This design was run with modified .lib files in place of the original ASAP7 PDK's. Gate delays, capacitances and power were changed (see the excerpt below), so these are not the results of the original ASAP7. The PDK's .lef, .gds and wire RC files are unchanged.

<file path="src/rtl/axi_lite_slave_regs_pkg.sv">
// axi_lite_slave_regs_pkg: shared AXI4-Lite types, response codes and FSM states
package axi_lite_slave_regs_pkg;
    localparam int ADDR_WIDTH = 32;
    localparam int DATA_WIDTH = 32;
    localparam int STRB_WIDTH = DATA_WIDTH / 8;
    localparam int ADDR_LSB = 2;
    typedef logic [ADDR_WIDTH-1:0] addr_t;
    typedef logic [DATA_WIDTH-1:0] data_t;
    typedef logic [STRB_WIDTH-1:0] strb_t;
    typedef logic [1:0] resp_t;
    typedef logic [2:0] prot_t;
    localparam resp_t RESP_OKAY = 2'b00;
    localparam resp_t RESP_SLVERR = 2'b10;
    typedef enum logic {W_IDLE, W_RESP} wr_state_t;
    typedef enum logic {R_IDLE, R_DATA} rd_state_t;
    function automatic data_t strb_merge(data_t old_data, data_t new_data, strb_t strb);
        data_t r;
        for (int b = 0; b < STRB_WIDTH; b++)
            r[b*8 +: 8] = strb[b] ? new_data[b*8 +: 8] : old_data[b*8 +: 8];
        return r;
    endfunction
endpackage

</file>
<file path="src/rtl/axi_lite_slave_regs_if.sv">
// axi_lite_slave_regs_if: AXI4-Lite five-channel bundle with master/slave views
interface axi_lite_slave_regs_if;
    import axi_lite_slave_regs_pkg::*;
    addr_t awaddr;
    prot_t awprot;
    logic awvalid, awready;
    data_t wdata;
    strb_t wstrb;
    logic wvalid, wready;
    resp_t bresp;
    logic bvalid, bready;
    addr_t araddr;
    prot_t arprot;
    logic arvalid, arready;
    data_t rdata;
    resp_t rresp;
    logic rvalid, rready;
    modport master (
        output awaddr, awprot, awvalid, wdata, wstrb, wvalid, bready, araddr, arprot, arvalid, rready,
        input awready, wready, bresp, bvalid, arready, rdata, rresp, rvalid
    );
    modport slave (
        input awaddr, awprot, awvalid, wdata, wstrb, wvalid, bready, araddr, arprot, arvalid, rready,
        output awready, wready, bresp, bvalid, arready, rdata, rresp, rvalid
    );
endinterface

</file>
<file path="src/rtl/axi_lite_slave_regs_wr_join.sv">
// axi_lite_wr_join: captures AW and W in any order, issues one joined write and owns the B channel
module axi_lite_wr_join
    import axi_lite_slave_regs_pkg::*;
#(
    parameter int NUM_REGS = 8
) (
    input  logic  aclk,
    input  logic  areset_n,
    input  addr_t awaddr,
    input  logic  awvalid,
    output logic  awready,
    input  data_t wdata,
    input  strb_t wstrb,
    input  logic  wvalid,
    output logic  wready,
    output resp_t bresp,
    output logic  bvalid,
    input  logic  bready,
    output logic  wr_valid,
    output addr_t wr_addr,
    output data_t wr_data,
    output strb_t wr_strb
);
    wr_state_t state, state_n;
    logic live, aw_held, w_held, wr_hit;
    addr_t aw_q;
    data_t wd_q;
    strb_t ws_q;
    // live holds the readies low until the first edge after reset releases
    always_comb begin
        awready = live && state == W_IDLE && !aw_held;
        wready = live && state == W_IDLE && !w_held;
        bvalid = state == W_RESP;
        wr_addr = aw_held ? aw_q : awaddr;
        wr_data = w_held ? wd_q : wdata;
        wr_strb = w_held ? ws_q : wstrb;
        wr_valid = (aw_held || (awvalid && awready)) && (w_held || (wvalid && wready));
        wr_hit = wr_addr[ADDR_WIDTH-1:ADDR_LSB] < (ADDR_WIDTH-ADDR_LSB)'(NUM_REGS);
        state_n = wr_valid ? W_RESP : (bvalid && bready) ? W_IDLE : state;
    end
    always_ff @(posedge aclk or negedge areset_n) begin
        if (!areset_n) begin
            state <= W_IDLE;
            live <= 1'b0;
            aw_held <= 1'b0;
            w_held <= 1'b0;
            aw_q <= '0;
            wd_q <= '0;
            ws_q <= '0;
            bresp <= RESP_OKAY;
        end else begin
            state <= state_n;
            live <= 1'b1;
            aw_held <= !wr_valid && (aw_held || (awvalid && awready));
            w_held <= !wr_valid && (w_held || (wvalid && wready));
            if (awvalid && awready) aw_q <= awaddr;
            if (wvalid && wready) begin
                wd_q <= wdata;
                ws_q <= wstrb;
            end
            if (wr_valid) bresp <= wr_hit ? RESP_OKAY : RESP_SLVERR;
        end
    end
endmodule

</file>
<file path="src/rtl/axi_lite_slave_regs.sv">
// axi_lite_slave_regs: AXI4-Lite slave terminating into NUM_REGS 32-bit registers
// Optional reg_wr_pulse output enabled by AXI_LITE_SLAVE_REGS_WR_PULSE_EN.
module axi_lite_slave_regs
    import axi_lite_slave_regs_pkg::*;
#(
    parameter int    NUM_REGS    = 8,
    parameter data_t RESET_VALUE = 32'h0
) (
    input  logic                     aclk,
    input  logic                     areset_n,
    axi_lite_slave_regs_if.slave     bus,
`ifdef AXI_LITE_SLAVE_REGS_WR_PULSE_EN
    output logic [NUM_REGS-1:0]      reg_wr_pulse,
`endif
    output logic [NUM_REGS*32-1:0]   reg_q
);
    localparam int IW = ADDR_WIDTH - ADDR_LSB;
    logic wr_valid, live, ar_hit, unused_bits;
    addr_t wr_addr;
    data_t wr_data, rd_word;
    strb_t wr_strb;
    logic [IW-1:0] wr_idx, ar_idx;
    rd_state_t rstate, rstate_n;
    axi_lite_wr_join #(.NUM_REGS(NUM_REGS)) u_wr_join (
        .aclk(aclk), .areset_n(areset_n),
        .awaddr(bus.awaddr), .awvalid(bus.awvalid), .awready(bus.awready),
        .wdata(bus.wdata), .wstrb(bus.wstrb), .wvalid(bus.wvalid), .wready(bus.wready),
        .bresp(bus.bresp), .bvalid(bus.bvalid), .bready(bus.bready),
        .wr_valid(wr_valid), .wr_addr(wr_addr), .wr_data(wr_data), .wr_strb(wr_strb)
    );
    assign unused_bits = ^{bus.awprot, bus.arprot, wr_addr[ADDR_LSB-1:0], bus.araddr[ADDR_LSB-1:0]};
    assign wr_idx = wr_addr[ADDR_WIDTH-1:ADDR_LSB];
    assign ar_idx = bus.araddr[ADDR_WIDTH-1:ADDR_LSB];
    always_ff @(posedge aclk or negedge areset_n) begin
        if (!areset_n) reg_q <= {NUM_REGS{RESET_VALUE}};
        else
            for (int i = 0; i < NUM_REGS; i++)
                if (wr_valid && wr_idx == IW'(i))
                    reg_q[i*32 +: 32] <= strb_merge(reg_q[i*32 +: 32], wr_data, wr_strb);
    end
`ifdef AXI_LITE_SLAVE_REGS_WR_PULSE_EN
    always_ff @(posedge aclk or negedge areset_n) begin
        if (!areset_n) reg_wr_pulse <= '0;
        else
            for (int i = 0; i < NUM_REGS; i++)
                reg_wr_pulse[i] <= wr_valid && wr_idx == IW'(i) && |wr_strb;
    end
`endif
    // rd_word samples the flops before this edge's write lands, so a same-edge read sees old data
    always_comb begin
        rd_word = '0;
        for (int i = 0; i < NUM_REGS; i++)
            if (ar_idx == IW'(i)) rd_word = reg_q[i*32 +: 32];
        ar_hit = ar_idx < IW'(NUM_REGS);
        bus.arready = live && rstate == R_IDLE;
        bus.rvalid = rstate == R_DATA;
        rstate_n = (bus.arvalid && bus.arready) ? R_DATA : (bus.rvalid && bus.rready) ? R_IDLE : rstate;
    end
    always_ff @(posedge aclk or negedge areset_n) begin
        if (!areset_n) begin
            rstate <= R_IDLE;
            live <= 1'b0;
            bus.rdata <= '0;
            bus.rresp <= RESP_OKAY;
        end else begin
            rstate <= rstate_n;
            live <= 1'b1;
            if (bus.arvalid && bus.arready) begin
                bus.rdata <= rd_word;
                bus.rresp <= ar_hit ? RESP_OKAY : RESP_SLVERR;
            end
        end
    end
endmodule

</file>
<file path="src/flat_wrapper.sv">
// flat-port wrapper written by rule: the top's interface ports become plain ports
module axi_lite_slave_regs_flat import axi_lite_slave_regs_pkg::*;
#(
    parameter int    NUM_REGS    = 8,
    parameter data_t RESET_VALUE = 32'h0
)
  (aclk, areset_n, reg_q, bus_awaddr, bus_awprot, bus_awvalid, bus_wdata, bus_wstrb, bus_wvalid, bus_bready, bus_araddr, bus_arprot, bus_arvalid, bus_rready, bus_awready, bus_wready, bus_bresp, bus_bvalid, bus_arready, bus_rdata, bus_rresp, bus_rvalid);
  axi_lite_slave_regs_if bus_i ();
  input  logic aclk;
  input  logic areset_n;
  output logic [NUM_REGS*32-1:0] reg_q;
  input wire logic [$bits(bus_i.awaddr)-1:0] bus_awaddr;
  input wire logic [$bits(bus_i.awprot)-1:0] bus_awprot;
  input wire logic [$bits(bus_i.awvalid)-1:0] bus_awvalid;
  input wire logic [$bits(bus_i.wdata)-1:0] bus_wdata;
  input wire logic [$bits(bus_i.wstrb)-1:0] bus_wstrb;
  input wire logic [$bits(bus_i.wvalid)-1:0] bus_wvalid;
  input wire logic [$bits(bus_i.bready)-1:0] bus_bready;
  input wire logic [$bits(bus_i.araddr)-1:0] bus_araddr;
  input wire logic [$bits(bus_i.arprot)-1:0] bus_arprot;
  input wire logic [$bits(bus_i.arvalid)-1:0] bus_arvalid;
  input wire logic [$bits(bus_i.rready)-1:0] bus_rready;
  output wire logic [$bits(bus_i.awready)-1:0] bus_awready;
  output wire logic [$bits(bus_i.wready)-1:0] bus_wready;
  output wire logic [$bits(bus_i.bresp)-1:0] bus_bresp;
  output wire logic [$bits(bus_i.bvalid)-1:0] bus_bvalid;
  output wire logic [$bits(bus_i.arready)-1:0] bus_arready;
  output wire logic [$bits(bus_i.rdata)-1:0] bus_rdata;
  output wire logic [$bits(bus_i.rresp)-1:0] bus_rresp;
  output wire logic [$bits(bus_i.rvalid)-1:0] bus_rvalid;
  assign bus_i.awaddr = bus_awaddr;
  assign bus_i.awprot = bus_awprot;
  assign bus_i.awvalid = bus_awvalid;
  assign bus_i.wdata = bus_wdata;
  assign bus_i.wstrb = bus_wstrb;
  assign bus_i.wvalid = bus_wvalid;
  assign bus_i.bready = bus_bready;
  assign bus_i.araddr = bus_araddr;
  assign bus_i.arprot = bus_arprot;
  assign bus_i.arvalid = bus_arvalid;
  assign bus_i.rready = bus_rready;
  assign bus_awready = bus_i.awready;
  assign bus_wready = bus_i.wready;
  assign bus_bresp = bus_i.bresp;
  assign bus_bvalid = bus_i.bvalid;
  assign bus_arready = bus_i.arready;
  assign bus_rdata = bus_i.rdata;
  assign bus_rresp = bus_i.rresp;
  assign bus_rvalid = bus_i.rvalid;
  axi_lite_slave_regs #(.NUM_REGS(NUM_REGS), .RESET_VALUE(RESET_VALUE)) u_core (.aclk(aclk), .areset_n(areset_n), .bus(bus_i), .reg_q(reg_q));
endmodule
</file>
<file path="config.mk">
export PLATFORM = asap7
export DESIGN_NAME = axi_lite_slave_regs_flat
export DESIGN_NICKNAME = d
export VERILOG_FILES = /design/src/rtl/axi_lite_slave_regs_pkg.sv /design/src/rtl/axi_lite_slave_regs_if.sv /design/src/rtl/axi_lite_slave_regs_wr_join.sv /design/src/rtl/axi_lite_slave_regs.sv /design/src/flat_wrapper.sv
export SDC_FILE = /design/constraint.sdc
export NUM_CORES = 1
export LEC_CHECK = 0
export BUFFER_PORTS_ARGS = -buffer_cell BUFx4_ASAP7_75t_R
export CAP_MARGIN = 20
export CORE_UTILIZATION = 45
export CORNER = TC
export CTS_CLUSTER_SIZE = 8
export DETAILED_ROUTE_END_ITERATION = 7
export PLACE_DENSITY = 0.75
export SLEW_MARGIN = 10
export SYNTH_ARGS = -nofsm -noshare
export SYNTH_HDL_FRONTEND = slang
export SYNTH_HIERARCHICAL = 1
export SYNTH_MINIMUM_KEEP_SIZE = 0
export SYNTH_SLANG_ARGS = --single-unit
export TC_NLDM_LIB_FILES = /design/modified/asap7sc7p5t_AO_RVT_TT_nldm_211120.lib /design/modified/asap7sc7p5t_INVBUF_RVT_TT_nldm_220122.lib /design/modified/asap7sc7p5t_OA_RVT_TT_nldm_211120.lib /design/modified/asap7sc7p5t_SIMPLE_RVT_TT_nldm_211120.lib /design/modified/asap7sc7p5t_SEQ_RVT_TT_nldm_220123.lib
</file>
<file path="constraint.sdc">
# times in ps, capacitances in fF
create_clock -name aclk -period 475 [get_ports aclk]
set_input_delay 23.75 -clock aclk [delete_from_list [all_inputs] [get_ports aclk]]
set_output_delay 23.75 -clock aclk [all_outputs]
set_load 1 [all_outputs]
</file>
<file path="asap7_excerpts/config.mk">
# Excerpt of asap7/config.mk
# The design's config.mk overrides what is set with ?=.
export DONT_USE_CELLS          = *x1p*_ASAP7* *xp*_ASAP7*
export DONT_USE_CELLS          += SDF* ICG*
export PLACE_DENSITY ?= 0.60
export MIN_ROUTING_LAYER       ?= M2
export MIN_CLK_ROUTING_LAYER   ?= M4
export MAX_ROUTING_LAYER       ?= M7
</file>
<file path="asap7_excerpts/tech.lef">
# Excerpt of asap7/lef/asap7_tech_1x_201209.lef
LAYER M2
  TYPE ROUTING ;
  DIRECTION HORIZONTAL ;
  WIDTH 0.018 ;
  PITCH 0.045 0.036 ;
END M2
LAYER M3
  TYPE ROUTING ;
  DIRECTION VERTICAL ;
  PITCH 0.036 ;
  WIDTH 0.018 ;
END M3
LAYER M4
  TYPE ROUTING ;
  DIRECTION HORIZONTAL ;
  PITCH 0.048 ;
  WIDTH 0.024 ;
END M4
LAYER M5
  TYPE ROUTING ;
  DIRECTION VERTICAL ;
  PITCH 0.048 ;
  WIDTH 0.024 ;
END M5
LAYER M6
  TYPE ROUTING ;
  DIRECTION HORIZONTAL ;
  PITCH 0.064 ;
  WIDTH 0.032 ;
END M6
LAYER M7
  TYPE ROUTING ;
  DIRECTION VERTICAL ;
  PITCH 0.064 ;
  WIDTH 0.032 ;
  TYPE ROUTING ;
  DIRECTION VERTICAL ;
END M7
# Excerpt of asap7/lef/asap7sc7p5t_28_R_1x_220121a.lef
SITE asap7sc7p5t
  CLASS CORE ;
  SIZE 0.054 BY 0.270 ;
END asap7sc7p5t
</file>
<file path="asap7_excerpts/setRC.tcl">
# Excerpt of asap7/setRC.tcl
# kohm/um and fF/um, for estimates until the routed wires are extracted.
set_layer_rc -layer M2 -resistance 4.62311E-02 -capacitance 1.84542E-01
set_layer_rc -layer M3 -resistance 3.63251E-02 -capacitance 1.53955E-01
set_layer_rc -layer M4 -resistance 2.03083E-02 -capacitance 1.89434E-01
set_layer_rc -layer M5 -resistance 1.93005E-02 -capacitance 1.71593E-01
set_layer_rc -layer M6 -resistance 1.18619E-02 -capacitance 1.76146E-01
set_layer_rc -layer M7 -resistance 1.25311E-02 -capacitance 1.47030E-01
set_wire_rc -signal -resistance 3.23151E-02 -capacitance 1.73323E-01
set_wire_rc -clock -resistance 5.13971E-02 -capacitance 1.44549E-01
</file>
<file path="asap7_excerpts/modified/cells.lib">
/* modified .lib: these are not the original PDK's values */
/* Excerpt of the modified library that the flow read. Cells: for some kinds of gate, the type with
   the most instances after synthesis of the first run. Some cells of the worst setup path after
   synthesis of the first run are included. Some of that path's arcs have their delay table, with
   only the index points near the path's slews and loads. Where several tables fit an arc's edges,
   the slowest sets its delay; tables that set no delay on this path are left out. The other tables
   are samples, cut to their first index points. Units and nominal conditions, the same in each
   file, are given once. Everything else is left out. */
/* /design/modified/asap7sc7p5t_AO_RVT_TT_nldm_211120.lib (modified) */
library (asap7sc7p5t_AO_RVT_TT_nldm_211120) {
  delay_model : table_lookup;
  capacitive_load_unit (1,ff);
  leakage_power_unit : "1pW";
  time_unit : "1ps";
  voltage_unit : "1V";
  nom_voltage : 0.7;
  lu_table_template (delay_template_7x7_x1) {
    variable_1 : input_net_transition;
    variable_2 : total_output_net_capacitance;
  }
  power_lut_template (power_template_7x7_x1) {
    variable_1 : input_transition_time;
    variable_2 : total_output_net_capacitance;
  }
  cell (AO21x1_ASAP7_75t_R) {
    area : 0.08748;
    leakage_power () {
      value : 220.826;
    }
    pin (Y) {
      direction : output;
      function : "(A1 * A2) + (B)";
      timing () {
        related_pin : "A1";
        timing_sense : positive_unate;
        timing_type : combinational;
        cell_fall (delay_template_7x7_x1) {
          index_1 ("5, 10, 20, 40");
          index_2 ("0.72, 1.44");
          values ( \
            "21.6734, 25.015", \
            "23.2854, 26.6312", \
            "26.87, 30.2029", \
            "32.9116, 36.358" \
          );
        }
      }
      internal_power () {
        related_pin : "B";
        when : "(!A1 * !A2)";
        rise_power (power_template_7x7_x1) {
          index_1 ("5, 10, 20");
          index_2 ("0.72, 1.44, 2.88");
          values ( \
            "0.111179, 0.115639, 0.11929", \
            "0.106603, 0.110811, 0.114596", \
            "0.10212, 0.105666, 0.110442" \
          );
        }
      }
    }
    pin (A1) {
      direction : input;
      capacitance : 0.400338;
    }
    pin (A2) {
      direction : input;
      capacitance : 0.410414;
    }
    pin (B) {
      direction : input;
      capacitance : 0.410931;
    }
  }
}
/* /design/modified/asap7sc7p5t_INVBUF_RVT_TT_nldm_220122.lib (modified) */
library (asap7sc7p5t_INVBUF_RVT_TT_nldm_211120) {
  lu_table_template (delay_template_7x7_x1) {
    variable_1 : input_net_transition;
    variable_2 : total_output_net_capacitance;
  }
  cell (BUFx2_ASAP7_75t_R) {
    area : 0.0729;
    leakage_power () {
      value : 264.666;
    }
    pin (Y) {
      direction : output;
      function : "A";
      timing () {
        related_pin : "A";
        timing_sense : positive_unate;
        timing_type : combinational;
        cell_rise (delay_template_7x7_x1) {
          index_1 ("5, 10, 20, 40, 80");
          index_2 ("2.88, 5.76");
          values ( \
            "20.9046, 27.0723", \
            "22.6678, 28.9485", \
            "26.0253, 32.1658", \
            "31.6608, 37.8654", \
            "39.2578, 45.5073" \
          );
        }
      }
    }
    pin (A) {
      direction : input;
      capacitance : 0.390024;
    }
  }
  cell (INVx1_ASAP7_75t_R) {
    area : 0.04374;
    leakage_power () {
      value : 75.715;
    }
    pin (Y) {
      direction : output;
      function : "!A";
      timing () {
        related_pin : "A";
        timing_sense : negative_unate;
        timing_type : combinational;
        cell_rise (delay_template_7x7_x1) {
          index_1 ("5, 10, 20");
          index_2 ("0.72, 1.44");
          values ( \
            "4.97315, 7.0857", \
            "6.26354, 8.36345", \
            "8.3471, 10.9934" \
          );
        }
      }
    }
    pin (A) {
      direction : input;
      capacitance : 0.626127;
    }
  }
}
/* /design/modified/asap7sc7p5t_OA_RVT_TT_nldm_211120.lib (modified) */
library (asap7sc7p5t_OA_RVT_TT_nldm_211120) {
  lu_table_template (delay_template_7x7_x1) {
    variable_1 : input_net_transition;
    variable_2 : total_output_net_capacitance;
  }
  power_lut_template (power_template_7x7_x1) {
    variable_1 : input_transition_time;
    variable_2 : total_output_net_capacitance;
  }
  cell (OA21x2_ASAP7_75t_R) {
    area : 0.10206;
    leakage_power () {
      value : 339.64;
    }
    pin (Y) {
      direction : output;
      function : "(A1 * B) + (A2 * B)";
      timing () {
        related_pin : "B";
        timing_sense : positive_unate;
        timing_type : combinational;
        when : "(A1 * !A2)";
        cell_rise (delay_template_7x7_x1) {
          index_1 ("5, 10, 20");
          index_2 ("1.44, 2.88");
          values ( \
            "20.0494, 23.4329", \
            "21.1081, 24.49", \
            "23.2138, 26.5903" \
          );
        }
      }
      internal_power () {
        related_pin : "B";
        when : "(!A1 * A2)";
        rise_power (power_template_7x7_x1) {
          index_1 ("5, 10");
          index_2 ("1.44, 2.88");
          values ( \
            "0.16305, 0.17093", \
            "0.159574, 0.167216" \
          );
        }
      }
    }
    pin (A1) {
      direction : input;
      capacitance : 0.4382;
    }
    pin (A2) {
      direction : input;
      capacitance : 0.462064;
    }
    pin (B) {
      direction : input;
      capacitance : 0.452397;
    }
  }
}
/* /design/modified/asap7sc7p5t_SIMPLE_RVT_TT_nldm_211120.lib (modified) */
library (asap7sc7p5t_SIMPLE_RVT_TT_nldm_211120) {
  lu_table_template (delay_template_7x7_x1) {
    variable_1 : input_net_transition;
    variable_2 : total_output_net_capacitance;
  }
  cell (AND2x2_ASAP7_75t_R) {
    area : 0.08748;
    leakage_power () {
      value : 346.006;
    }
    pin (Y) {
      direction : output;
      function : "(A * B)";
    }
    pin (A) {
      direction : input;
      capacitance : 0.391494;
    }
    pin (B) {
      direction : input;
      capacitance : 0.426321;
    }
  }
  cell (AND4x1_ASAP7_75t_R) {
    area : 0.10206;
    pin (Y) {
      direction : output;
      function : "(A * B * C * D)";
      timing () {
        related_pin : "D";
        timing_sense : positive_unate;
        timing_type : combinational;
        cell_rise (delay_template_7x7_x1) {
          index_1 ("5, 10, 20");
          index_2 ("0.72, 1.44, 2.88, 5.76");
          values ( \
            "20.712, 23.6243, 28.5148, 37.1121", \
            "21.3478, 24.2598, 29.1465, 37.7464", \
            "22.4388, 25.346, 30.2294, 38.824" \
          );
        }
      }
    }
    pin (A) {
      direction : input;
      capacitance : 0.481642;
    }
    pin (B) {
      direction : input;
      capacitance : 0.447542;
    }
    pin (C) {
      direction : input;
      capacitance : 0.444936;
    }
    pin (D) {
      direction : input;
      capacitance : 0.459901;
    }
  }
  cell (NAND2x1_ASAP7_75t_R) {
    area : 0.08748;
    leakage_power () {
      value : 195.244;
    }
    pin (Y) {
      direction : output;
      function : "(!A) + (!B)";
      timing () {
        related_pin : "A";
        timing_sense : negative_unate;
        timing_type : combinational;
        cell_rise (delay_template_7x7_x1) {
          index_1 ("5, 10, 20");
          index_2 ("0.72, 1.44, 2.88");
          values ( \
            "12.5563, 16.143, 23.1386", \
            "14.6319, 18.3363, 25.3086", \
            "19.0583, 22.6929, 29.7516" \
          );
        }
      }
    }
    pin (A) {
      direction : input;
      capacitance : 0.930772;
    }
    pin (B) {
      direction : input;
      capacitance : 0.930911;
    }
  }
  cell (NOR2x1_ASAP7_75t_R) {
    area : 0.08748;
    leakage_power () {
      value : 205.157;
    }
    pin (Y) {
      direction : output;
      function : "(!A * !B)";
      timing () {
        related_pin : "A";
        timing_sense : negative_unate;
        timing_type : combinational;
        cell_rise (delay_template_7x7_x1) {
          index_1 ("10, 20");
          index_2 ("0.72, 1.44");
          values ( \
            "10.8138, 13.6492", \
            "13.2076, 16.3627" \
          );
        }
      }
    }
    pin (A) {
      direction : input;
      capacitance : 0.901224;
    }
    pin (B) {
      direction : input;
      capacitance : 0.915462;
    }
  }
  cell (OR3x1_ASAP7_75t_R) {
    area : 0.08748;
    leakage_power () {
      value : 225.233;
    }
    pin (Y) {
      direction : output;
      function : "(A) + (B) + (C)";
    }
    pin (A) {
      direction : input;
      capacitance : 0.567849;
    }
    pin (B) {
      direction : input;
      capacitance : 0.53094;
    }
    pin (C) {
      direction : input;
      capacitance : 0.531214;
    }
  }
  cell (OR4x1_ASAP7_75t_R) {
    area : 0.10206;
    pin (Y) {
      direction : output;
      function : "(A) + (B) + (C) + (D)";
      timing () {
        related_pin : "D";
        timing_sense : positive_unate;
        timing_type : combinational;
        cell_fall (delay_template_7x7_x1) {
          index_1 ("5, 10");
          index_2 ("0.72, 1.44");
          values ( \
            "34.1068, 37.8927", \
            "35.0467, 38.8208" \
          );
        }
      }
    }
    pin (A) {
      direction : input;
      capacitance : 0.572328;
    }
    pin (B) {
      direction : input;
      capacitance : 0.529781;
    }
    pin (C) {
      direction : input;
      capacitance : 0.525866;
    }
    pin (D) {
      direction : input;
      capacitance : 0.544543;
    }
  }
  cell (TIEHIx1_ASAP7_75t_R) {
    area : 0.04374;
    leakage_power () {
      value : 1.34155;
    }
    pin (H) {
      direction : output;
      function : "1";
    }
  }
}
/* /design/modified/asap7sc7p5t_SEQ_RVT_TT_nldm_220123.lib (modified) */
library (asap7sc7p5t_SEQ_RVT_TT_nldm_220123) {
  lu_table_template (delay_template_7x7) {
    variable_1 : input_net_transition;
    variable_2 : total_output_net_capacitance;
  }
  power_lut_template (passive_power_template_7x1) {
    variable_1 : input_transition_time;
  }
  cell (DFFASRHQNx1_ASAP7_75t_R) {
    area : 0.37908;
    leakage_power () {
      value : 626.164;
    }
    pin (QN) {
      direction : output;
      function : "IQN";
      timing () {
        related_pin : "CLK";
        timing_sense : non_unate;
        timing_type : rising_edge;
        cell_fall (delay_template_7x7) {
          index_1 ("5, 10, 20");
          index_2 ("1.44, 2.88");
          values ( \
            "56.389, 65.1996", \
            "58.0622, 66.877", \
            "61.3204, 70.137" \
          );
        }
      }
    }
    pin (CLK) {
      direction : input;
      capacitance : 0.314771;
      internal_power () {
        when : "(!D * !RESETN * !SETN * !QN)";
        rise_power (passive_power_template_7x1) {
          index_1 ("5, 10");
          values ( \
            "0.312406, 0.309006" \
          );
        }
      }
    }
    pin (D) {
      direction : input;
      capacitance : 0.381942;
    }
    pin (RESETN) {
      direction : input;
      capacitance : 0.503057;
    }
    pin (SETN) {
      direction : input;
      capacitance : 0.734026;
    }
    ff (IQN,IQNN) {
      clear : "!SETN";
      clocked_on : "CLK";
      next_state : "!D";
      preset : "!RESETN";
    }
  }
}
</file>
(results with the modified .lib)
; ---- Yosys cells after proc, flatten, opt, wreduce, memory -nomap -nowiden
; Cells that the tools add are included.
[classes]
div = 0
eq_ne = 14
mux = 17
addsub = 0
n_lt_le_gt_ge = 2
multipliers = 0
bitwise_logic = 2
n_shift = 0
reduce_logical = 61
[op_table]
columns = op, count
row1 = $mux 32, 10
row2 = $eq 30x3->1 const B, 8
row3 = $eq 30x2->1 const B, 4
row4 = $reduce_and 2->1, 32
row5 = $eq 30x1->1 const B, 2
row6 = $logic_not 30->1, 2
row7 = $lt 30x4->1 const B, 2
row8 = $logic_and 1x1->1, 20
row9 = $mux 1, 4
row10 = $mux 2, 2
row11 = $mux 4, 1
row12 = $reduce_bool 2->1, 2
row13 = $logic_not 1->1, 3
row14 = $logic_or 1x1->1, 2
row15 = $not 1->1, 2
[word_totals]
out_inout_bits = 297
wordCells = 139
latch_bits = 0
input_bits = 113
mem_bits_ro = 0
register_bits = 365
mem_bits_rw = 0
mem_count = 0

; ---- Longest topological paths before layout
; Gate-level depths: netlist of the first run.
[logic_depth]
ltp_word = 9
mapped_depth = 14
depth_no_buf = 9

; ---- Modules after synthesis
; The synthesis of the first run kept the hierarchy.
[by_module_without_submodules]
columns = mod, seq_area_each_um2, instances, cells_each, area_per_inst_um2
row1 = axi_lite_slave_regs, 110.312, 1, 1726, 231.720
row2 = axi_lite_wr_join, 27.673, 1, 556, 68.803

; ---- Worst setup path after synthesis of the first run
; Ideal clock, no wire load.
[synth_timing]
kind = reg-to-reg
start = reg u_core.u_wr_join.aw_held
end = reg u_core.reg_q[75]
path_slack_ps = 23.2
setup_ps = 18.1
t_arrival_ps = 433.7
path_stages_with_launch = 15
n_path_buf = 6
period_less_slack_ps = 451.8
required_time_ps = 456.9
cell_sequence = DFFASRHQNx1 -> BUFx3 -> BUFx5 -> BUFx2 -> AO21x1 -> BUFx2 -> OR4x1 -> OR5x1 -> NOR2x1 -> AND4x1 -> AND4x1 -> BUFx2 -> BUFx2 -> AO21x1 -> OA21x2
[synth_via]
elab_cells_between_ends = 9
cone_classes = 1 x eq/ne / 1 x mux / 7 x reduce/logical
[synth_rtl]
columns = element, line_no
row1 = start: declaration, axi_lite_slave_regs_wr_join.sv:25  ; logic live, aw_held, w_held, wr_hit;
row2 = start signal: assignment, axi_lite_slave_regs_wr_join.sv:54  ; aw_held <= !wr_valid && (aw_held || (awvalid && awready));
row3 = $mux 32, axi_lite_slave_regs_wr_join.sv:34  ; wr_addr = aw_held ? aw_q : awaddr;
row4 = net u_core.wr_addr[26], axi_lite_slave_regs.sv:19  ; addr_t wr_addr;
row5 = $eq 30x2->1, axi_lite_slave_regs.sv:38  ; if (wr_valid && wr_idx == IW'(i))
row6 = $logic_and 1x1->1, axi_lite_slave_regs.sv:38
row7 = $reduce_and 2->1 (no line), --
row8 = end signal: assignment, axi_lite_slave_regs.sv:35  ; if (!areset_n) reg_q <= {NUM_REGS{RESET_VALUE}};
row9 = end signal: indexed assignment, axi_lite_slave_regs.sv:39  ; reg_q[i*32 +: 32] <= strb_merge(reg_q[i*32 +: 32], wr_data, wr_strb);
row10 = end: declaration, axi_lite_slave_regs.sv:15  ; output logic [NUM_REGS*32-1:0] reg_q
; The timed path passes the listed nets, and every way through them passes these cells.
; A chain may end at the register's enable or synchronous reset.

; ---- Final worst setup path of the first run
[layout_timing]
start = reg u_core.u_wr_join.aw_held
end = reg u_core.reg_q[136]
[layout_via]
elab_cells_between_ends = 9
cone_classes = 1 x eq/ne / 1 x mux / 7 x reduce/logical
[layout_rtl]
columns = element, line_no
row1 = $mux 32, axi_lite_slave_regs_wr_join.sv:34
row2 = net u_core.wr_addr[23], axi_lite_slave_regs.sv:19
row3 = $eq 30x3->1, axi_lite_slave_regs.sv:38
row4 = $logic_and 1x1->1, axi_lite_slave_regs.sv:38
row5 = $reduce_and 2->1 (no line), --
; The timed path passes the listed nets, and every way through them passes these cells.

; ---- Cells and area after synthesis of the first run, for the excerpt's cell types
[synth_cells_by_type]
columns = cell, count, total_area_um2
row1 = AO21x1, 420, 36.742
row2 = DFFASRHQNx1, 364, 137.985
row3 = OA21x2, 360, 36.742
row4 = INVx1, 307, 13.428
row5 = BUFx2, 258, 18.808
row6 = NOR2x1, 138, 12.072
row7 = OR3x1, 71, 6.211
row8 = NAND2x1, 43, 3.762
row9 = AND2x2, 36, 3.149
row10 = AND4x1, 15, 1.531
row11 = OR4x1, 15, 1.531
row12 = TIEHIx1, 2, 0.087
row13 = types not in the excerpt (19), 253, 28.475
row14 = all cells, 2282, 300.523

; ---- Slew, load and delay along the worst setup path after synthesis of the first run
; Ideal clock, no wire load.
[synth_path_start]
kind = reg-to-reg
launch_clk_at_ps = 0.0
[synth_arcs]
columns = cell, pins, edge_in_out, input_transition_ps, output_load_fF, arc_delay_ps, out_arrival_ps
row1 = DFFASRHQNx1, CLK to QN, rise to fall, 0.0, 2.61, 61.8, 61.8
row2 = BUFx3, A to Y, fall to fall, 35.1, 4.10, 31.2, 93.1
row3 = BUFx5, A to Y, fall to fall, 14.9, 7.54, 30.8, 123.9
row4 = BUFx2, A to Y, fall to fall, 17.7, 3.94, 28.5, 152.3
row5 = AO21x1, A1 to Y, fall to fall, 18.2, 0.39, 24.7, 177.0
row6 = BUFx2, A to Y, fall to fall, 8.6, 0.54, 18.1, 195.2
row7 = OR4x1, D to Y, fall to fall, 6.9, 0.49, 33.2, 228.4
row8 = OR5x1, E to Y, fall to fall, 11.5, 0.90, 44.6, 273.0
row9 = NOR2x1, A to Y, fall to rise, 16.3, 0.92, 13.2, 286.2
row10 = AND4x1, D to Y, rise to rise, 13.5, 1.84, 26.0, 312.2
row11 = AND4x1, D to Y, rise to rise, 17.0, 0.39, 20.8, 333.0
row12 = BUFx2, A to Y, rise to rise, 8.3, 5.71, 28.2, 361.1
row13 = BUFx2, A to Y, rise to rise, 29.3, 4.10, 31.3, 392.4
row14 = AO21x1, A2 to Y, rise to rise, 22.7, 0.45, 22.6, 415.0
row15 = OA21x2, B to Y, rise to rise, 10.3, 0.38, 18.7, 433.7
[synth_path_end]
t_arrival_ps = 433.7
required_time_ps = 456.9
path_slack_ps = 23.2

(results with the modified .lib)
==> results of run 1 <==
## through the flow
step           area, sq um  std cells
3_5_place_dp           344       3023
3_3_place_gp           344       3023
5_1_grt                377       3290
6_report               377       3290
4_1_cts                377       3290
2_1_floorplan          315       2630
## power by group through the flow
stage	logic (W)	registers, W	clock network, W
detailed placement	0.000505	0.000882	0
floorplan	0.000542	0.000875	0
CTS	0.000594	0.000872	0.000916
global placement	0.000497	0.000880	0
finish	0.000604	0.000873	0.000917
global route	0.000636	0.000877	0.000950
## worst max-delay path: cells and delay by family (launching register included)
family / cells / cell delay [ps]
buf+inv: 3 / 110
simple gates: 6 / 192
flops: 1 / 52
compound gates: 2 / 69
## sequential cells by signal (all words and copies together), names as in the netlist
signal	cells
u_core/reg_q	256
u_core/u_wr_join/aw_held	1
u_core/bus.rvalid	1
u_core/u_wr_join/bvalid	1
u_core/bus.rdata	32
u_core/u_wr_join/ws_q	4
u_core/u_wr_join/aw_q	30
u_core/u_wr_join/bresp	1
u_core/u_wr_join/w_held	1
u_core/live	1
u_core/u_wr_join/wd_q	32
u_core/bus.rresp	1
u_core/u_wr_join/live	1
## layout by cell type (no fill, tap or decap), drive strengths merged
| cell | instances |
|---|---|
| OR2 | 70 |
| AND3 | 3 |
| OA22 | 32 |
| OR4 | 17 |
| NOR3 | 1 |
| AND4 | 17 |
| AO21 | 416 |
| TIEHI | 364 |
| INV | 309 |
| BUF | 699 |
| AND5 | 1 |
| OR3 | 71 |
| NAND2 | 43 |
| TIELO | 2 |
| OA21 | 360 |
| OAI21 | 34 |
| AO222 | 1 |
| NOR2 | 134 |
| CKINVDC | 3 |
| OA211 | 66 |
| AO22 | 1 |
| DFFASRHQN | 362 |
| OR5 | 10 |
| AND2 | 36 |
## worst paths after layout
kind	from	endpoint	slack (ps)	depth (start not counted)
worst max-delay path	u_core/u_wr_join/aw_held$_DFF_PN0_	u_core/reg_q[136]$_DFFE_PN0P_	12	11
worst min register to register	u_core/u_wr_join/bresp[1]$_DFFE_PN0P_	u_core/u_wr_join/bresp[1]$_DFFE_PN0P_	70	2
worst min-delay path	areset_n	u_core/bus.rdata[3]$_DFFE_PN0P_	3	5
worst max register to register	u_core/u_wr_join/aw_held$_DFF_PN0_	u_core/reg_q[136]$_DFFE_PN0P_	12	11
min in group aclk	bus_rready	u_core/bus.rvalid$_DFFE_PN0P_	9	6
max in group asynchronous	areset_n	u_core/bus.rdata[22]$_DFFE_PN0P_	391	5
## per-layer routing
layer	up-vias	GRT usage, %
M3	2223	28.8
M7	-	0
M6	0	0
M2	13600	30.4
M5	2	3.00
M1	8597	-
M4	341	4.87
## layout make-up
class | count | share of cell area, %
flip-flops and latches | 362 | 36.4
repair buffers | 648 | 16.0
clock buffers | 51 | 4.15
inverters | 308 | 3.59
tie cells | 366 | 4.25
well taps | 238 | 1.84
multi-input cells | 1313 | 33.5
clock inverters | 4 | 0.290
==> impl_metrics.yaml, run 1 <==
status:
  status: "finished clean"
floorplan:
  die_y_um: 27.8
  core_area_sq_um: 659
  ios: 410
  rows: 95
  start_util_pct: 45.3
  design.die.area_sq_um: 771
  die_w_um: 27.8
power_and_ir_drop:
  switchingPower_w: 0.000734
  seq_power_share_pct: 36.5
  p_int_w: 0.00166
  clock_power_share_pct: 38.3
  switching_share_pct: 30.7
  leakage_nw: 706
  total_power_w: 0.00239
  p_per_area_nw_per_um2: 6360
  ir_drop_mv: 2.91
  combPwrFrac_pct: 25.2
setup_path:
  crit_chain: "BUFx6f, BUFx6f, NOR2x1, AO21x1, OR4x1, NOR2x1, AND4x1, AND4x1, BUFx3, NAND2x1, OA21x2"
  end_kind: "flop"
  cp-start-kind: "flop"
  crit_type: "reg2reg"
  path_max_fanout: 42
  cpMaxStageDelayCell: "DFFASRHQNx1"
  critPathRequiredTime_ps: 556
  max_stage_delay_ps: 52
  arrival_ps: 544
routing:
  drtIter0Drc: 643
  ant_nets: 0
  vias: 24800
  wl_m3_mm: 4.45
  drt-m2-wl_mm: 2.86
  wl_m4_mm: 1.36
  drc: 0
  viasPerCell: 7.53
  wirelength_mm: 9.02
  drtPass1Iterations: 4
  wire_per_inst_um: 2.74
grt:
  grt_first_pass_wirelength_mm: 13.2
  grt_pass1_vias: 22400
  track_usage_pct: 13.7
  grt_overflow: 0
  grt_max_degree: 97
sta:
  slew_headroom_pct: 31.0
  whs_ps: 3.37
  setup_tns_ps: 0
  period_minus_slack_ps: 463
  tightest_slew_ps: 221
  setup_viol: 0
  final_max_slew_viol_count: 0
  fin_crit_sh_pct: 97.4
  rsz0062_at_grt: "false"
  fin_ws_ps: 12.4
  fin_skew_ps: 9.90
  finalHoldViolCount: 0
  fmax_mhz: 2160
layout:
  num-fill-cells: 3349
  diodes: 0
  seqCellArea_sq_um: 137
  final_util_pct: 57.1
  nets: 3163
  multiInputGateArea_sq_um: 126
  drive_above_1_share_pct: 41.9
  syn2layout_area_growth_pct: 26.1
clock_tree:
  postCtsSetupRepairBufs: 0
  clock_latency_ps: 95
  tritoncts: "built"
  cts-root-buf: "BUFx8"
  postCtsHoldBufs: 212
  cts_buffers: 51
  ctsHtreeMaxLevel: 2
  cts_sinks: 362
  clkSlewWorstSetupHoldPaths_ps: 10
  ctsLongestPathBuffers: 3
job:
  cap_violations: 0
hold_path:
  holdCritPathClass: "in2async"
synth:
  syn_inst: 2268
  yosys_warnings: 34
  syn_area_per_cell_sq_um: 0.132
  netlist_area_sq_um: 299
placement:
  port_buffers: 397
  gp_congestion: 0.594
  place_ws_ps: 35.4
  dpl.hpwl_mm: 6.38
Power figures use the tool's default switching activity.
==> run 2, diff against run 1 <==
ABC_CLOCK_PERIOD_IN_PS = 475   (was default)
SYNTH_HIERARCHICAL = default   (was 1)
SYNTH_MINIMUM_KEEP_SIZE = default   (was 0)
(results with the modified .lib)
==> impl_metrics.yaml, run 2 <==
status:
  status: "finished, violations left"
  violations: "hold timing"
grt:
  grt_use_m3_pct: 27.9
  grt_overflow: 0
  grt_busiest_layer: "M2"
  use_m4_pct: 4.40
  grt_first_pass_wirelength_mm: 13.1
  track_usage_pct: 13.6
  grt_pass1_vias: 22500
  grt_util_m2_pct: 30.6
  grt_max_degree: 92
synth:
  synth_top_flop_cell: "DFFASRHQNx1"
  yosys_warnings: 1
  ys_top_cells_by_count: "DFFASRHQNx1 (361), INVx1 (307), NAND2x1 (299)"
  synth.distinct_cells: 31
  async_flop_share_pct: 100
  syn_inst: 2294
  yosys-top-cells-area: "DFFASRHQNx1 (46%), OA21x2 (9.9%), NAND2x1 (8.7%), AO21x1 (5.4%), BUFx2 (5.3%)"
  ys_ff_latch: 361
  synth.top_cell.area_share_pct: 45.7
  yosys.area.top_type: "DFFASRHQNx1"
  netlist_area_sq_um: 299
  seq_area_frac_synth_pct: 45.7
  synth_most_common_cell: "DFFASRHQNx1"
  syn_area_per_cell_sq_um: 0.131
clock_tree:
  ctsLongestPathBuffers: 3
  ctsHtreeMaxLevel: 2
  cts_buffers: 51
  clkSlewWorstSetupHoldPaths_ps: 10
  postCtsHoldBufs: 210
  postCtsSetupRepairBufs: 0
  tritoncts: "built"
  clock_latency_ps: 97
  cts_sinks: 361
  cts-root-buf: "BUFx8"
placement:
  port_buffers: 397
  dpl.hpwl_mm: 6.20
  dp_cells: 3068
  gp_congestion: 0.618
job:
  cap_violations: 0
setup_path:
  max_stage_delay_ps: 71
  end_kind: "flop"
  path_max_fanout: 24
  cpMaxStageDelayCell: "OR4x1"
  arrival_ps: 476
  critPathRequiredTime_ps: 546
  rrSetupSlack_ps: 70
  crit_family: "simple AND/OR/NAND/NOR gates"
  crit_type: "reg2reg"
  cp-start-kind: "flop"
  crit_chain: "INVx1, OR5x1, OA33x2, BUFx3, OR4x1, NAND2x1, OA21x2"
  critical_path_buf_inv_count: 2
power_and_ir_drop:
  p_per_area_nw_per_um2: 7220
  ir_drop_mv: 3.93
  leakage_nw: 711
sta:
  fin_crit_sh_pct: 85.2
  fmax_mhz: 2470
  tightest_slew_ps: 221
  setup_tns_ps: 0
  whs_ps: -0.915
  setup_viol: 0
  final_max_slew_viol_count: 0
  rsz0062_at_grt: "false"
  slew_headroom_pct: 30.9
  finalHoldViolCount: 1
  fin_skew_ps: 11.8
  period_minus_slack_ps: 405
routing:
  drtIter0Drc: 719
  wirelength_mm: 8.98
  drtPass1Iterations: 7
  viasPerCell: 7.50
  ant_nets: 0
  drc: 0
  wire_per_inst_um: 2.69
  vias: 25000
layout:
  diodes: 0
  finalNonFillerCells: 3336
  largest_reg_flops: 256
  drive_above_1_share_pct: 34.7
  final_common_cell: "BUFx4"
  nets: 3208
  syn2layout_area_growth_pct: 26.3
  reg_top3: "u_core.reg_q x256, u_core.bus.rdata x32, u_core.u_wr_join.wd_q x32"
  final_util_pct: 57.2
  final_cell_mix: "BUFx4 (396), TIEHIx1 (362), DFFASRHQNx1 (361)"
  largest_register: "u_core.reg_q"
floorplan:
  core_area_sq_um: 661
  ios: 410
  design.die.area_sq_um: 773
  rows: 95
  start_util_pct: 45.3
  die_w_um: 27.8
  die_y_um: 27.8
hold_path:
  holdCritPathClass: "in2async"
[run 2: metal layers]
metal | wire, um | vias up | part of all wire [%]
M1 | - | 8652 | -
M2 | 2860 | 13500 | 32
M3 | 4380 | 2462 | 49
M4 | 1320 | 424 | 15
M5 | 410 | 4 | 4.6
M6 | 1 | 2 | 0.011
M7 | 0 | - | 0
[run 2: tightest hold or removal path, delay by kind of cell]
kind                   cells  cell delay, ps
buffers and inverters      4              98
[run 2: metrics by stage]
| stage | power (W) | setup slack, ps | instance area (sq um) |
|---|---|---|---|
| 3_5_place_dp | 0.00173 | 86.9 | 346 |
| 6_report | 0.00273 | 70.3 | 378 |
| 2_1_floorplan | 0.00168 | 144 | 315 |
| 4_1_cts | 0.00271 | 79.0 | 378 |
| 3_3_place_gp | 0.00172 | 90.3 | 346 |
| 5_1_grt | 0.00280 | 63.1 | 378 |
[run 2: cell families (layout without fill, tap and decap cells)]
logic type | Yosys count | count (layout) | synth area share, %
other | 2 | 364 | 0.0292
DFF | 361 | 361 | 45.7
AOI/OAI and AO/OA | 588 | 588 | 19.8
buffers and inverters | 563 | 1005 | 11.0
and+or+nand+nor | 780 | 780 | 23.5
[run 2: path summary, 6_finish.rpt]
kind | startpoint | to | cells past startpoint
min in group aclk | bus_bready | u_core.u_wr_join.bvalid$_DFFE_PN0P_ | 6
max in group asynchronous | areset_n | u_core.bus.rdata[23]$_DFFE_PN0P_ | 4
worst min-delay path | areset_n | u_core.bus.rdata[11]$_DFFE_PN0P_ | 4
worst max-delay path | u_core.u_wr_join.aw_held$_DFF_PN0_ | u_core.reg_q[140]$_DFFE_PN0P_ | 7
worst min register to register | u_core.u_wr_join.bresp[1]$_DFFE_PN0P_ | u_core.u_wr_join.bresp[1]$_DFFE_PN0P_ | 1
worst max register to register | u_core.u_wr_join.aw_held$_DFF_PN0_ | u_core.reg_q[140]$_DFFE_PN0P_ | 7
[run 2: area by class of cell]
class	instances	area [sq um]
multi-input cells	1368	130
clock buffers	52	15.7
repair buffers	642	59.3
well taps	238	6.94
tie cells	364	15.9
flip-flops and latches	361	137
inverters	307	13.4
fillers	3194	283
clock inverters	4	0.423
[run 2: power by group]
group | total, W | internal [W] | switching, W | leakage, nW
Sequential | 0.00117 | 0.00110 | 0.0000740 | 155
Clock | 0.000906 | 0.000599 | 0.000307 | 48.9
Combinational | 0.000651 | 0.000302 | 0.000348 | 507
Total | 0.00273 | 0.00200 | 0.000728 | 711
==> run 3, diff against run 2 <==
ABC_CLOCK_PERIOD_IN_PS = 333   (was 475)
CTS_CLUSTER_SIZE = 30   (was 8)
PLACE_DENSITY = 0.77   (was 0.75)
clock period = 333 ps   (was 475 ps; I/O delays follow)
(results with the modified .lib)
==> impl_metrics.yaml, run 3 (synthesized netlist as in run 2, its figures left out) <==
setup_path:
  rrSetupSlack_ps: -3
  reg2reg_depth: 7
  path_max_fanout: 12
  r2r_start: "u_core.u_wr_join.aw_held$_DFF_PN0_"
  timing.rr.end: "u_core.reg_q[99]$_DFFE_PN0P_"
  crit_type: "reg2reg"
  cp-start-kind: "flop"
  arrival_ps: 405
  end_kind: "flop"
  critPathRequiredTime_ps: 403
floorplan:
  design.die.area_sq_um: 773
  start_util_pct: 45.3
  rows: 95
  die_y_um: 27.8
  die_w_um: 27.8
  ios: 410
  core_area_sq_um: 661
sta:
  setup_viol: 9
  setup_tns_ps: -12.7
  slew_headroom_pct: 28.0
  finalHoldViolCount: 0
  fin_ws_ps: -2.67
  final_max_slew_viol_count: 0
  rsz0062_at_grt: "true"
  fin_crit_sh_pct: 101
  fmax_mhz: 2980
  period_minus_slack_ps: 336
  tightest_slew_ps: 230
  fin_skew_ps: 7.35
routing:
  drtIter0Drc: 638
  ant_nets: 0
  wirelength_mm: 9.02
  wire_per_inst_um: 2.67
  viasPerCell: 7.41
  vias: 25100
  drc: 0
  drtPass1Iterations: 4
power_and_ir_drop:
  p_per_area_nw_per_um2: 9090
  seq_power_share_pct: 48.2
  switchingPower_w: 0.000967
  leakage_nw: 727
  ir_drop_mv: 4.47
  p_int_w: 0.00248
  switching_share_pct: 28.0
  total_power_w: 0.00345
  combPwrFrac_pct: 27.7
  clock_power_share_pct: 24.1
grt:
  grt_overflow: 0
  grt_util_m2_pct: 30.8
  grt_max_degree: 73
  grt_use_m3_pct: 28.5
  grt_pass1_vias: 22500
  grt_busiest_layer: "M2"
  grt_first_pass_wirelength_mm: 13.1
  track_usage_pct: 13.4
  use_m4_pct: 4.00
clock_tree:
  clkSlewWorstSetupHoldPaths_ps: 14
  cts_buffers: 24
  cts_sinks: 361
  ctsHtreeMaxLevel: 1
  cts-root-buf: "BUFx8"
  ctsLongestPathBuffers: 3
  tritoncts: "built"
  clock_latency_ps: 89
hold_path:
  worstHoldEndpoint: "u_core.u_wr_join.wd_q[27]$_DFFE_PN0P_"
  holdPathStages: 5
  holdCritPathClass: "in2reg"
  min_from: "bus_wdata[27]"
layout:
  drive_above_1_share_pct: 36.5
  syn2layout_area_growth_pct: 26.7
  final_util_pct: 57.4
  largest_reg_flops: 256
  final_cell_mix: "BUFx4 (396), TIEHIx1 (362), DFFASRHQNx1 (361)"
  final_common_cell: "BUFx4"
  num-fill-cells: 3257
  largest_register: "u_core.reg_q"
  nets: 3240
  reg_top3: "u_core.reg_q x256, u_core.bus.rdata x32, u_core.u_wr_join.wd_q x32"
  diodes: 0
placement:
  gp_congestion: 0.607
  port_buffers: 397
  dpl.hpwl_mm: 6.34
job:
  cap_violations: 0
status:
  status: "finished, violations left"
  violations: "setup timing"
==> run 3: cell count changes in the layout (fill, tap and decap cells not counted), sizes merged <==
cell  change
INV       +8
BUF      +35
OR4       +2
==> run 3: layout make-up <==
type / count / area, sq um / area share (%)
sequential: 361 / 137 / 36.1
clock buffer: 30 / 8.46 / 2.23
multi-input combinational: 1370 / 130 / 34.3
timing repair buffer: 699 / 66.8 / 17.6
clock inverter: 12 / 0.612 / 0.161
tie: 364 / 15.9 / 4.20
tap: 238 / 6.94 / 1.83
inverter: 307 / 13.4 / 3.54
==> run 3: worst max-delay path, cell delays in order, from the launching register on <==
cell         delay [ps]
DFFASRHQNx1          65
BUFx3                27
OR4x1                30
OA33x2               46
BUFx4f               34
OR4x2                62
NAND2x1              24
OA21x2               23
==> run 3: power groups by stage <==
stage	clock, W	sequential, W	combinational (W)
after global placement	0	0.00168	0.000781
after floorplan	0	0.00167	0.000717
after global routing	0.000868	0.00167	0.00100
after detailed placement	0	0.00169	0.000793
final	0.000831	0.00166	0.000954
after CTS	0.000827	0.00166	0.000932
==> run 3: worst max-delay path by stage <==
stage	from	endpoint	cells past startpoint
final	u_core.u_wr_join.aw_held$_DFF_PN0_	u_core.reg_q[99]$_DFFE_PN0P_	7
after global routing	u_core.u_wr_join.aw_held$_DFF_PN0_	u_core.reg_q[34]$_DFFE_PN0P_	7
after CTS	u_core.u_wr_join.aw_held$_DFF_PN0_	u_core.reg_q[228]$_DFFE_PN0P_	7
after detailed placement	bus_awaddr[13]	u_core.reg_q[114]$_DFFE_PN0P_	8
after global placement	bus_awaddr[13]	u_core.reg_q[112]$_DFFE_PN0P_	8
after floorplan	u_core.u_wr_join.aw_held$_DFF_PN0_	u_core.reg_q[255]$_DFFE_PN0P_	9
==> run 3: layer usage <==
metal | routed length (um) | part of all wire, % | vias to the layer above
M2 | 2850 | 32 | 13600
M1 | - | - | 8735
M6 | 2 | 0.022 | 0
M5 | 352 | 3.9 | 2
M7 | 0 | 0 | -
M4 | 1320 | 15 | 365
M3 | 4490 | 50 | 2390
==> run 3: through the flow <==
step           instances  hold WS (ps)  cell area (sq um)  worst slack [ps]
5_1_grt             3381          3.75                379             -10.7
3_3_place_gp        3116          31.7                353            -0.385
2_1_floorplan       2656         -3.88                315              1.56
6_report            3381          8.61                379             -2.67
4_1_cts             3373          1.82                377              1.20
3_5_place_dp        3116          30.5                353             -3.26
==> run 3: repair_timing <==
action / CTS / global route
cloned: 0 / 4
setup endpoints to repair: 27 / 190
setup buffers: 1 / 1
pin swaps: 0 / 9
hold endpoints to repair: 312 / 4
gates resized for setup: 4 / 38
hold buffers: 214 / 1
